## src/rtl/serial_subtractor_pkg.sv

```systemverilog
// ---------------------------------------------------------------------------
// serial_subtractor_pkg
//   Shared types and constants for the bit-serial subtractor.
//   state_t       : FSM encoding (IDLE, SHIFT, DONE).
//   DEFAULT_WIDTH : default operand/result width.
// ---------------------------------------------------------------------------
package serial_subtractor_pkg;

    typedef enum logic [1:0] {
        IDLE  = 2'd0,
        SHIFT = 2'd1,
        DONE  = 2'd2
    } state_t;

    localparam int unsigned DEFAULT_WIDTH = 8;

endpackage : serial_subtractor_pkg

```

## src/rtl/serial_fs_cell.sv

```systemverilog
// ---------------------------------------------------------------------------
// serial_fs_cell
//   Purely combinational one-bit full subtractor: a - b - bin.
//   Ports:
//     a_i    : minuend bit
//     b_i    : subtrahend bit
//     bin_i  : borrow in
//     d_o    : difference bit
//     bout_o : borrow out
// ---------------------------------------------------------------------------
module serial_fs_cell (
    input  logic a_i,
    input  logic b_i,
    input  logic bin_i,
    output logic d_o,
    output logic bout_o
);

    assign d_o    = a_i ^ b_i ^ bin_i;
    assign bout_o = (~a_i & b_i) | (~(a_i ^ b_i) & bin_i);

endmodule : serial_fs_cell

```

## src/rtl/serial_subtractor.sv

```systemverilog
// ---------------------------------------------------------------------------
// serial_subtractor
//   Bit-serial WIDTH-bit subtractor, diff = a - b - borrow_in (mod 2^WIDTH),
//   one bit per clock, LSB first, through a single serial_fs_cell with a
//   borrow flip-flop feeding the cell's borrow back on the next cycle.
//   Optional macro SERIAL_SUBTRACTOR_OVF_EN adds the ovf output
//   (two's-complement overflow flag).
//   Ports:
//     clk        : rising-edge clock
//     rst_n      : asynchronous active-low reset
//     start      : request, sampled only in IDLE
//     a, b       : operands, captured on the accepted start
//     borrow_in  : initial borrow, captured on the accepted start
//     busy       : high in SHIFT and DONE
//     done       : one-cycle pulse, result valid
//     diff       : registered difference, held until the next result
//     borrow_out : final borrow, held with diff
//     ovf        : signed overflow (only with SERIAL_SUBTRACTOR_OVF_EN)
// ---------------------------------------------------------------------------
module serial_subtractor
    import serial_subtractor_pkg::*;
#(
    parameter int unsigned WIDTH = DEFAULT_WIDTH
) (
    input  logic             clk,
    input  logic             rst_n,
    input  logic             start,
    input  logic [WIDTH-1:0] a,
    input  logic [WIDTH-1:0] b,
    input  logic             borrow_in,
    output logic             busy,
    output logic             done,
    output logic [WIDTH-1:0] diff,
    output logic             borrow_out
`ifdef SERIAL_SUBTRACTOR_OVF_EN
    ,
    output logic             ovf
`endif
);

    localparam int unsigned CNT_W = (WIDTH > 1) ? $clog2(WIDTH) : 1;
    localparam logic [CNT_W-1:0] LAST_CNT = CNT_W'(WIDTH - 1);

    state_t           state_q;
    logic [WIDTH-1:0] sh_a_q;
    logic [WIDTH-1:0] sh_b_q;
    logic [WIDTH-1:0] res_q;
    logic [WIDTH-1:0] res_d;
    logic [WIDTH-1:0] diff_q;
    logic [CNT_W-1:0] cnt_q;
    logic             brw_q;
    logic             borrow_out_q;
    logic             busy_q;
    logic             done_q;
    logic             cell_d;
    logic             cell_bout;

`ifdef SERIAL_SUBTRACTOR_OVF_EN
    // Operand sign bits are kept aside because the shift registers
    // lose them long before the result is complete.
    logic a_msb_q;
    logic b_msb_q;
    logic ovf_q;
`endif

    serial_fs_cell u_cell (
        .a_i    (sh_a_q[0]),
        .b_i    (sh_b_q[0]),
        .bin_i  (brw_q),
        .d_o    (cell_d),
        .bout_o (cell_bout)
    );

    // Result fills from the MSB side so after WIDTH shifts bit 0 is the LSB.
    assign res_d = {cell_d, res_q[WIDTH-1:1]};

    always_ff @(posedge clk or negedge rst_n) begin
        if (!rst_n) begin
            state_q      <= IDLE;
            sh_a_q       <= '0;
            sh_b_q       <= '0;
            res_q        <= '0;
            diff_q       <= '0;
            cnt_q        <= '0;
            brw_q        <= 1'b0;
            borrow_out_q <= 1'b0;
            busy_q       <= 1'b0;
            done_q       <= 1'b0;
`ifdef SERIAL_SUBTRACTOR_OVF_EN
            a_msb_q      <= 1'b0;
            b_msb_q      <= 1'b0;
            ovf_q        <= 1'b0;
`endif
        end else begin
            done_q <= 1'b0;
            case (state_q)
                IDLE: begin
                    if (start) begin
                        sh_a_q  <= a;
                        sh_b_q  <= b;
                        brw_q   <= borrow_in;
                        cnt_q   <= '0;
                        busy_q  <= 1'b1;
                        state_q <= SHIFT;
`ifdef SERIAL_SUBTRACTOR_OVF_EN
                        a_msb_q <= a[WIDTH-1];
                        b_msb_q <= b[WIDTH-1];
`endif
                    end
                end
                SHIFT: begin
                    res_q  <= res_d;
                    brw_q  <= cell_bout;
                    sh_a_q <= sh_a_q >> 1;
                    sh_b_q <= sh_b_q >> 1;
                    cnt_q  <= cnt_q + CNT_W'(1);
                    if (cnt_q == LAST_CNT) begin
                        // Publish the final bit's results on the edge that
                        // enters DONE, so they are valid alongside done.
                        diff_q       <= res_d;
                        borrow_out_q <= cell_bout;
                        done_q       <= 1'b1;
                        state_q      <= DONE;
`ifdef SERIAL_SUBTRACTOR_OVF_EN
                        ovf_q <= (a_msb_q != b_msb_q) && (cell_d != a_msb_q);
`endif
                    end
                end
                DONE: begin
                    busy_q  <= 1'b0;
                    state_q <= IDLE;
                end
                default: begin
                    busy_q  <= 1'b0;
                    state_q <= IDLE;
                end
            endcase
        end
    end

    assign busy       = busy_q;
    assign done       = done_q;
    assign diff       = diff_q;
    assign borrow_out = borrow_out_q;
`ifdef SERIAL_SUBTRACTOR_OVF_EN
    assign ovf        = ovf_q;
`endif

endmodule : serial_subtractor

```

## config.mk

```make
export PLATFORM = ihp-sg13g2
export DESIGN_NAME = serial_subtractor
export DESIGN_NICKNAME = d
export VERILOG_FILES = /design/src/rtl/serial_subtractor_pkg.sv /design/src/rtl/serial_fs_cell.sv /design/src/rtl/serial_subtractor.sv
export SDC_FILE = /design/constraint.sdc
export NUM_CORES = 1
export LEC_CHECK = 0
export ABC_AREA = 1
export BUFFER_PORTS_ARGS = -buffer_cell sg13g2_buf_2
export CAP_MARGIN = 5
export CORE_AREA = 25 25 117 120
export DETAILED_ROUTE_END_ITERATION = 10
export DIE_AREA = 0 0 142 145
export SLEW_MARGIN = 40
export SYNTH_ARGS = -nofsm -noshare
export SYNTH_HDL_FRONTEND = slang
export SYNTH_SLANG_ARGS = --single-unit
```

## constraint.sdc

```tcl
create_clock -name clk -period 1.3 [get_ports clk]
set_input_delay 0.13 -clock clk [delete_from_list [all_inputs] [get_ports clk]]
set_output_delay 0.13 -clock clk [all_outputs]
set_load 0.02 [all_outputs]
```

# Yosys cells after proc, flatten, opt, wreduce, memory -nomap -nowiden
# Index checks and enable logic that the tools add are counted.
# op_classes
addsub	1
multipliers	0
div_mod_pow	0
magnitude_cmp	0
n_eq_ne	4
shifts	0
muxes	15
bitwise_logic	8
n_reduce_logical	6
# ops
operator	n
$pmux 8 s2	2
$mux 8	2
$reduce_and 2->1	4
$pmux 3 s2	1
$mux 1	4
$mux 2	2
$ne 2x2->1 const B	2
$pmux 1 s2	2
$pmux 2 s2	1
$add 3x1->3 const B	1
$eq 3x3->1 const B	1
$mux 3	1
$not 1->1	3
$and 1x1->1	2
$eq 2x1->1 const B	1
$logic_not 2->1	1
$reduce_bool 2->1	1
$xor 1x1->1	2
$or 1x1->1	1
# totals
ff_bits	41
latch_bits	0
mem_bits_rw	0
rom_bits	0
mem_count	0

# Longest topological paths before layout
# Gate-level depths: netlist of run 1.
# depth
depth_word	5
depth_mapped	8

# By module
# Synthesis of run 1 repeated with hierarchy kept, for this count alone.
# hier_totals
hier_cells	225
hier_area_um2	3443.7
# by_module_without_submodules
module	n_inst	cells_each	area_per_inst_um2
serial_subtractor	1	214	3354.8
serial_fs_cell	1	11	88.9

# Worst setup path after synthesis of run 1
# Ideal clock, no wire load.
# synth_timing
path_kind	register to register
from	register state_q[0]
to	register sh_a_q[0]
arrival_ps	690
t_required_ps	1179
path_slack_ps	490
stages_incl_launch_ff	6
path_buffers	2
period_less_slack_ps	810
cell_sequence	dfrbpq_1 o21ai_1 inv_2 buf_4 buf_8 a21oi_2
# synth_between
elab_chain_len	3
# synth_rtl
item	line	rtl
from (decl)	serial_subtractor.sv:44	state_t state_q;
from (signal assigned)	serial_subtractor.sv:79	state_q <= IDLE;
from (signal assigned)	serial_subtractor.sv:104	state_q <= SHIFT;
from (signal assigned)	serial_subtractor.sv:123	state_q <= DONE;
$eq 2x1->1 / $logic_not 2->1 (equally long branches)	serial_subtractor.sv:96	case (state_q)
$reduce_bool 2->1 (no source line) / $ne 2x2->1 (equally long branches)	--	
$reduce_and 2->1 (no source line)	--	
to (signal assigned)	serial_subtractor.sv:114	sh_a_q <= sh_a_q >> 1;
to (decl)	serial_subtractor.sv:45	logic [WIDTH-1:0] sh_a_q;
# Several ways; a longest one is shown, not always the timed one.
# A chain may end at the register's enable or synchronous reset.

# Worst setup path after layout of run 1
# layout_timing
from	register state_q[1]
to	register sh_b_q[1]
# layout_between
elab_chain_len	3
# layout_rtl
item	line	rtl
$eq 2x1->1 / $logic_not 2->1 (equally long branches)	serial_subtractor.sv:96	
$reduce_bool 2->1 (no source line) / $ne 2x2->1 (equally long branches)	--	
$reduce_and 2->1 (no source line)	--	
to (signal assigned)	serial_subtractor.sv:115	sh_b_q <= sh_b_q >> 1;
to (decl)	serial_subtractor.sv:46	logic [WIDTH-1:0] sh_b_q;
# Several ways; a longest one is shown, not always the timed one.

==> results.py, run 1 <==
metrics = {
    "yosys": {
        "ys_seq_area_frac": 0.5957,
        "synth_seq_cells": 40,
        "synth.area.top_cells": "dfrbpq_1 60%, o21ai_1 9.7%, nand2_1 7.5%, a21oi_2 4.4%, nor2_1 4.0%",
        "syn-num-nets": 215,
        "synth_warnings": 1,
        "yosysTopAreaCell": "dfrbpq_1",
        "syn_area_mm2": 0.003290,
        "netlist.area_leader.share": 0.5957,
        "synth.distinct_cells": 18,
        "synthCells": 195,
        "avgSynthCellArea_um2": 16.87,
    },
    "sta": {
        "rsz0062_at_grt": "false",
        "fin_setup_tns_ns": 0,
        "whs_ns": 0.07769,
        "post-route-min-period_ns": 1.088,
        "finalClockSkew_ns": 0.002241,
        "finalSetupViolCount": 0,
        "drv_fanout": 0,
        "worst_pin_slew_ns": 0.2258,
        "slew_headroom": 0.9099,
        "hold_violations": 0,
        "slew_viol_final": 0,
        "fmaxAchievable_mhz": 918.8,
        "final.period_utilization": 0.8372,
    },
    "setup_path": {
        "crit_fanout": 8,
        "endpoint_kind": "register",
        "cpMostUsedCell": "buf_1",
        "rrSetupSlack_ns": 0.21,
        "r2r-end": "sh_b_q[1]",
        "critPathBufInv": 4,
        "start_kind": "register",
        "r2r-start": "state_q[1]",
        "reg2reg_depth": 8,
        "crit_chain": "inv_2, nand2_1, buf_4, buf_1, buf_1, nand2b_1, o21ai_1, a21oi_2",
        "arrival_ns": 1.20,
        "crit_type": "reg -> reg",
        "path_delay_family": "buffers and inverters",
        "slowest_delay_ns": 0.19,
        "crit_slowest_cell": "dfrbpq_1",
        "crit_required_ns": 1.41,
    },
    "power": {
        "net-switching-power_w": 0.001199,
        "finalPower_w": 0.004355,
        "switching_share": 0.2754,
        "p_int_w": 0.003155,
        "seqPwrFrac": 0.593,
        "cellLeakagePower_nw": 301.0,
        "clockPowerShare": 0.119,
        "p_comb_frac": 0.288,
        "power_density_mw_per_mm2": 1163,
        "ir_drop_mv": 3.823,
    },
    "routing": {
        "drt_wl_total_um": 5337,
        "routedWlPerCell_um": 21.70,
        "vias": 1331,
        "initialDrtViolationCount": 95,
        "first_pass_iters": 4,
        "vias_per_cell": 5.411,
        "drc": 0,
        "detail-route-antenna-nets": 0,
    },
    "floorplanning": {
        "initial_core_util": 0.3976,
        "die_area_mm2": 0.02059,
        "pin_count": 31,
        "tap_cells": 0,
        "die_h_um": 145,
        "num_rows": 24,
        "fp.dieW_um": 142,
        "coreArea_mm2": 0.008274,
    },
    "clocking": {
        "clk_pin_slew_ns": 0.04,
        "insertion_delay_ns": 0.23,
        "holdBufCountCts": 0,
        "cts_setup_buffers": 0,
        "cts-htree-levels": 3,
        "cts_buffers": 9,
        "cts.path.max_buffers": 2,
        "post_cts_resized": 0,
        "cts_root_buffer": "buf_4",
        "cts.sinks": 40,
        "cts_tree": "built",
    },
    "cells_and_area": {
        "fin_nets": 268,
        "regArea_mm2": 0.001960,
        "fin_util": 0.4526,
        "num-fill-cells": 503,
        "final_area_mm2": 0.003745,
        "multi_input_area_mm2": 0.001092,
        "drive_above_1_share": 0.2276,
        "diodes": 0,
        "syn2layout_area_growth_pct": 13.84,
    },
    "worst_hold_path": {
        "min_to": "sh_b_q[7]",
        "hold_path.class": "in -> reg",
        "whs_path_depth": 3,
        "hold_start": "b[7]",
    },
    "global_routing": {
        "antenna_found_initial": 0,
        "grt_overflow": 0,
        "first_global_vias": 1452,
        "grt_max_degree": 9,
        "grt_pass1_wl_um": 8798,
        "grt.total_usage": 0.03951,
    },
    "placed_design": {
        "place_area_mm2": 0.003614,
        "portBuffers": 30,
        "place_hpwl_um": 4144,
        "place.gp.congestion": 0.4703,
    },
    "job": {
        "drv_cap": 0,
    },
    "status": {
        "status": "finished clean",
    },
}
cells in the mapped netlist:
cell       n
a21oi_1    7
inv_4      1
a21oi_2   10
nor2_1    18
buf_2      3
buf_4      3
nand2b_1  14
nand2_2    1
nand3b_1   1
nor2_2     1
buf_8      1
inv_2      2
inv_1     19
nand2_1   34
nand3_1    3
buf_1      2
dfrbpq_1  40
o21ai_1   35
kinds of logic (layout without fill, tap and decap cells):
group / Yosys count / in the layout / synth area share
AOI/OAI and AO/OA: 52 / 52 / 0.1600
buffers and inverters: 31 / 82 / 0.07226
DFF: 40 / 40 / 0.5957
and+or+nand+nor: 72 / 72 / 0.1721
per-stage QoR:
stage | cells | setup slack (ns)
3_5_place_dp | 237 | 0.2244
4_1_cts | 246 | 0.2180
3_3_place_gp | 237 | 0.2568
6_report | 246 | 0.2116
2_1_floorplan | 195 | 0.4898
5_1_grt | 246 | 0.1328
worst max-delay path by stage:
stage,startpoint,to,slack (ns),cells past startpoint
4_1_cts,state_q[1],sh_b_q[1],0.22,8
2_1_floorplan,state_q[0],sh_a_q[0],0.49,5
5_1_grt,state_q[1],sh_a_q[5],0.13,8
3_3_place_gp,state_q[1],sh_b_q[1],0.26,8
6_report,state_q[1],sh_b_q[1],0.21,8
3_5_place_dp,state_q[1],sh_b_q[1],0.22,8
power by group through the flow:
stage / sequential [W] / combinational (W) / clock, W
2_1_floorplan: 0.00264 / 0.000892 / 0
3_3_place_gp: 0.00260 / 0.00124 / 0
3_5_place_dp: 0.00261 / 0.00127 / 0
4_1_cts: 0.00259 / 0.00128 / 0.000538
5_1_grt: 0.00263 / 0.00145 / 0.000586
6_report: 0.00258 / 0.00125 / 0.000518
cells in the final DEF, fill, tap and decap left out, drive strengths merged:
cell type	netlist	final
buf	9	60
dfrbpq	40	40
o21ai	35	35
nand2	35	35
inv	22	22
nor2	19	19
a21oi	17	17
nand2b	14	14
nand3	3	3
nand3b	1	1
worst reg2reg max path: cells and delay by family (launching register included):
family          cells  stage delay (ns)
compound gates      2             0.13
simple gates        2             0.19
flops               1             0.19
buf+inv             4             0.46
sequential cells by signal (all words and copies together), names as in the netlist:
name / count
diff: 8
sh_a_q: 8
sh_b_q: 8
res_q: 7
cnt_q: 3
state_q: 2
borrow_out: 1
brw_q: 1
busy: 1
done: 1
metal layers:
layer / track usage / share of wire / routed length (um) / up-vias
Metal4: 0 / 0.020 / 107 / 0
Metal1: - / - / - / 762
Metal3: 0.05276 / 0.39 / 2064 / 10
Metal2: 0.1115 / 0.59 / 3164 / 559
Metal5: 0 / 0 / 0 / -
cell type report:
cell class / instances / area share
clock buffer: 9 / 0.03488
timing repair buffer: 51 / 0.1158
multi-input combinational: 124 / 0.2917
inverter: 22 / 0.03440
sequential: 40 / 0.5233
No activity file was read; power rests on OpenSTA's default activity.
==> inputs of run 2 (changes only) <==
==> constraint.sdc (replaced) <==
create_clock -name clk -period 1.1 [get_ports clk]
set_input_delay 0.11 -clock clk [delete_from_list [all_inputs] [get_ports clk]]
set_output_delay 0.11 -clock clk [all_outputs]
set_load 0.02 [all_outputs]
==> results.py, run 2 (same netlist as run 1, synthesis figures left out) <==
metrics = {
    "status": {
        "status": "finished clean",
    },
    "floorplanning": {
        "tap_cells": 0,
        "die_h_um": 145,
        "initial_core_util": 0.3976,
        "fp.dieW_um": 142,
        "coreArea_mm2": 0.008274,
        "die_area_mm2": 0.02059,
        "pin_count": 31,
        "num_rows": 24,
    },
    "setup_path": {
        "path_delay_family": "buffers and inverters",
        "critPathBufInv": 3,
        "crit_chain": "inv_2, nand2_1, buf_2, buf_1, nand2b_1, o21ai_1, a21oi_2",
        "crit_slowest_cell": "dfrbpq_1",
        "endpoint_kind": "register",
        "crit_required_ns": 1.21,
        "crit_type": "reg -> reg",
        "start_kind": "register",
        "crit_fanout": 8,
        "slowest_delay_ns": 0.20,
        "arrival_ns": 1.07,
    },
    "job": {
        "drv_cap": 0,
    },
    "clocking": {
        "post_cts_resized": 0,
        "cts.sinks": 40,
        "cts_tree": "built",
        "cts_buffers": 9,
        "cts.path.max_buffers": 2,
        "holdBufCountCts": 0,
        "cts_setup_buffers": 0,
        "cts_root_buffer": "buf_4",
        "clk_pin_slew_ns": 0.04,
        "cts-htree-levels": 3,
        "insertion_delay_ns": 0.23,
    },
    "sta": {
        "slew_viol_final": 0,
        "worst_pin_slew_ns": 0.2359,
        "finalSetupViolCount": 0,
        "rsz0062_at_grt": "false",
        "final.period_utilization": 0.8680,
        "post-route-min-period_ns": 0.9548,
        "drv_fanout": 0,
        "fin_setup_tns_ns": 0,
        "finalClockSkew_ns": 0.003442,
        "hold_violations": 0,
        "fmaxAchievable_mhz": 1047,
        "slew_headroom": 0.9059,
    },
    "routing": {
        "wl_metal3_um": 2025,
        "first_pass_iters": 4,
        "highest_layer": "Metal4",
        "drc": 0,
        "metal4_length_um": 40,
        "wl_metal2_um": 3222,
        "detail-route-antenna-nets": 0,
        "vias_per_cell": 5.494,
        "vias": 1357,
        "initialDrtViolationCount": 63,
        "routedWlPerCell_um": 21.41,
        "drt_wl_total_um": 5288,
    },
    "cells_and_area": {
        "multi_input_area_mm2": 0.001092,
        "diodes": 0,
        "drive_above_1_share": 0.2267,
        "final_cell_mix": "40 x dfrbpq_1, 35 x o21ai_1, 34 x nand2_1, 32 x buf_2, 20 x buf_1",
        "fin_nets": 269,
        "num-fill-cells": 511,
        "syn2layout_area_growth_pct": 13.90,
        "final_cells": 247,
        "regArea_mm2": 0.001960,
        "mostFrequentLayoutCell": "dfrbpq_1",
    },
    "power": {
        "power_density_mw_per_mm2": 1371,
        "cellLeakagePower_nw": 299.3,
        "ir_drop_mv": 9.025,
    },
    "placed_design": {
        "portBuffers": 30,
        "numPlacedInstances": 238,
        "place_hpwl_um": 4116,
        "place.gp.congestion": 0.4749,
    },
    "global_routing": {
        "grt.total_usage": 0.03883,
        "antenna_found_initial": 0,
        "grt_overflow": 0,
        "grt_pass1_wl_um": 8618,
        "grt_max_degree": 9,
        "first_global_vias": 1448,
    },
    "worst_hold_path": {
        "hold_path.class": "in -> reg",
    },
}
run 2: cell type report:
type,count,share of cell area
multi-input cells,124,0.2915
clock buffers,9,0.03487
flip-flops and latches,40,0.5230
inverters,22,0.03438
repair buffers,52,0.1162
run 2: worst paths after layout:
kind	start	to	slack, ns	cells after the start
worst max-delay path	state_q[1]	sh_b_q[1]	0.15	7
worst min-delay path	a[7]	sh_a_q[7]	0.06	3
worst max register to register	state_q[1]	sh_b_q[1]	0.15	7
worst min register to register	diff[6]	diff[6]	0.29	2
max in group asynchronous	rst_n	sh_a_q[6]	0.68	2
min in group asynchronous	rst_n	sh_b_q[6]	0.12	1
run 2: through the flow:
stage	total power, W	setup WS [ns]	hold slack [ns]	cell area [um^2]	util
after global placement	0.004543	0.1860	0.2785	3616	0.4371
after global routing	0.005491	0.02137	0.05524	3747	0.4529
after detailed placement	0.004581	0.1598	0.2805	3616	0.4371
final	0.005136	0.1452	0.05832	3747	0.4529
after CTS	0.005195	0.1420	0.05577	3747	0.4529
after floorplan	0.004171	0.2898	0.2070	3290	-
run 2: power by group:
group / total, W / switching (W) / internal [W]
clock network: 0.000608 / 0.000309 / 0.000299
logic: 0.00148 / 0.000894 / 0.000581
registers: 0.00305 / 0.000202 / 0.00285
total: 0.00514 / 0.00141 / 0.00373
run 2: worst min-delay path: stages:
cell	delay [ns]
buf_2	0.06
inv_1	0.03
o21ai_1	0.05
run 2: layer usage:
layer,vias to the layer above,global-route usage
Metal5,-,0
Metal4,0,0
Metal1,764,-
Metal3,10,0.05658
Metal2,583,0.1036
==> inputs of run 3 (changes only) <==
--- a/config.mk
+++ b/config.mk
@@ -5,7 +5,6 @@
 export SDC_FILE = /design/constraint.sdc
 export NUM_CORES = 1
 export LEC_CHECK = 0
-export ABC_AREA = 1
 export BUFFER_PORTS_ARGS = -buffer_cell sg13g2_buf_2
 export CAP_MARGIN = 5
 export CORE_AREA = 25 25 117 120
==> results.py, run 3 <==
metrics = {
    "power": {
        "ir_drop_mv": 6.707,
        "p_comb_frac": 0.290,
        "cellLeakagePower_nw": 310.6,
        "p_int_w": 0.004093,
        "switching_share": 0.2208,
        "clockPowerShare": 0.114,
        "net-switching-power_w": 0.001160,
        "seqPwrFrac": 0.596,
        "power_density_mw_per_mm2": 1437,
    },
    "setup_path": {
        "rrSetupSlack_ns": 0.08,
        "crit_required_ns": 1.20,
        "start_kind": "register",
        "arrival_ns": 1.12,
        "crit_type": "reg -> reg",
        "crit_fanout": 7,
        "r2r-start": "state_q[0]",
        "critical_path.startpoint": "state_q[0]",
        "reg2reg_depth": 4,
        "endpoint_kind": "register",
    },
    "clocking": {
        "cts_buffers": 9,
        "cts.sinks": 40,
        "cts_tree": "built",
        "clk_pin_slew_ns": 0.04,
        "insertion_delay_ns": 0.22,
        "holdBufCountCts": 0,
        "cts_root_buffer": "buf_4",
        "cts.path.max_buffers": 2,
        "cts-htree-levels": 3,
    },
    "sta": {
        "worst_pin_slew_ns": 0.2298,
        "slew_viol_final": 0,
        "finalClockSkew_ns": 0.002619,
        "rsz0062_at_grt": "false",
        "drv_fanout": 0,
        "fmaxAchievable_mhz": 982.0,
        "final.period_utilization": 0.9258,
        "hold_violations": 0,
        "post-route-min-period_ns": 1.018,
        "fin_setup_tns_ns": 0,
        "slew_headroom": 0.9083,
        "finalSetupViolCount": 0,
    },
    "global_routing": {
        "grt.total_usage": 0.03649,
        "first_global_vias": 1199,
        "grt_overflow": 0,
        "grt_pass1_wl_um": 7905,
        "antenna_found_initial": 0,
        "grt_max_degree": 9,
    },
    "cells_and_area": {
        "multi_input_area_mm2": 0.001134,
        "diodes": 0,
        "drive_above_1_share": 0.2825,
        "syn2layout_area_growth_pct": 12.45,
        "num-fill-cells": 480,
        "fin_nets": 199,
        "regArea_mm2": 0.001960,
        "final_cell_mix": "40 x dfrbpq_1, 39 x mux2_1, 32 x buf_2, 13 x buf_1, 9 x buf_4",
        "final_area_mm2": 0.003654,
        "mostFrequentLayoutCell": "dfrbpq_1",
    },
    "routing": {
        "first_pass_iters": 4,
        "initialDrtViolationCount": 56,
        "drt_wl_total_um": 5051,
        "vias": 1084,
        "routedWlPerCell_um": 28.54,
        "vias_per_cell": 6.124,
        "detail-route-antenna-nets": 0,
        "drc": 0,
    },
    "floorplanning": {
        "num_rows": 24,
        "coreArea_mm2": 0.008274,
        "die_h_um": 145,
        "pin_count": 31,
        "initial_core_util": 0.3928,
        "tap_cells": 0,
        "die_area_mm2": 0.02059,
        "fp.dieW_um": 142,
    },
    "yosys": {
        "syn-num-nets": 148,
        "synthCells": 128,
        "yosysTopAreaCell": "dfrbpq_1",
        "ys.flop_type": "dfrbpq_1",
        "synth_seq_cells": 40,
        "syn_area_mm2": 0.003250,
        "netlist.area_leader.share": 0.6030,
        "synth.distinct_cells": 21,
        "avgSynthCellArea_um2": 25.39,
        "synth_warnings": 1,
        "synth_most_common_cell": "dfrbpq_1",
        "yosys-top-cells-count": "40 x dfrbpq_1, 39 x mux2_1, 7 x o21ai_1",
        "synth.area.top_cells": "dfrbpq_1 60%, mux2_1 22%, mux2_2 3.7%, buf_8 2.2%, o21ai_1 2.0%",
        "ys_seq_area_frac": 0.6030,
    },
    "placed_design": {
        "place.gp.congestion": 0.4815,
        "portBuffers": 30,
        "place_area_mm2": 0.003522,
        "place_hpwl_um": 3997,
    },
    "status": {
        "status": "finished clean",
    },
    "job": {
        "drv_cap": 0,
    },
    "worst_hold_path": {
        "whs_path_depth": 3,
        "hold_start": "a[7]",
        "hold_path.class": "in -> reg",
    },
}
[run 3: changes by cell type after synthesis, sizes merged, moves of 3 or more]
cell    delta
nor2      -13
nand2b    -12
nand3      -3
buf        -3
o21ai     -28
nand2     -29
mux2      +45
a21oi     -14
inv       -18
[run 3: power groups by stage]
stage	sequential, W	combinational, W	clock (W)
finish	0.00313	0.00152	0.000601
global route	0.00319	0.00167	0.000690
CTS	0.00314	0.00156	0.000620
detailed placement	0.00316	0.00153	0
global placement	0.00314	0.00150	0
floorplan	0.00319	0.00118	0
[run 3: cell families after synthesis]
logic type / Yosys count / share of synthesized area
DFF: 40 / 0.6030
and+or+nand+nor: 19 / 0.05081
buffers and inverters: 10 / 0.04802
xor gates and xnor gates: 2 / 0.008934
muxes: 45 / 0.2546
AOI/OAI and AO/OA: 12 / 0.03460
[run 3: worst paths after layout]
path | endpoint
max | diff[2]
max reg2reg | diff[2]
min | sh_a_q[7]
max in group asynchronous | sh_a_q[1]
min reg2reg | busy
min in group asynchronous | sh_a_q[7]
[run 3: per-stage QoR]
stage,worst slack (ns),std cells,power [W],hold WS (ns),utilization
global route,0.02098,177,0.005548,0.05902,0.4417
CTS,0.05614,177,0.005315,0.07852,0.4414
finish,0.08166,177,0.005253,0.08878,0.4417
floorplan,0.2346,128,0.004364,0.2070,-
global placement,0.1074,168,0.004647,0.2830,0.4257
detailed placement,0.06765,168,0.004698,0.2920,0.4257
[run 3: timing repair]
item	in CTS	in global routing
setup buffers	0	0
setup endpoints to repair	0	5
gates resized for setup	0	1
[run 3: per-layer routing]
layer / vias to the layer above / GRT usage / wire length (um)
Metal5: - / 0 / 0
Metal4: 0 / 0 / 58
Metal3: 12 / 0.05189 / 2034
Metal2: 491 / 0.09897 / 2958
Metal1: 581 / - / -
[run 3: cell type report]
class                   count  area share
flip-flops and latches     40      0.5362
inverters                   4    0.005958
clock buffers               9     0.03575
multi-input cells          78      0.3103
repair buffers             46      0.1117
[run 3: worst max-delay path: stages (launching register included)]
cell and delay (ns):
dfrbpq_1 0.27, nand4_1 0.22, nor2_2 0.09, buf_1 0.14
mux2_1 0.18
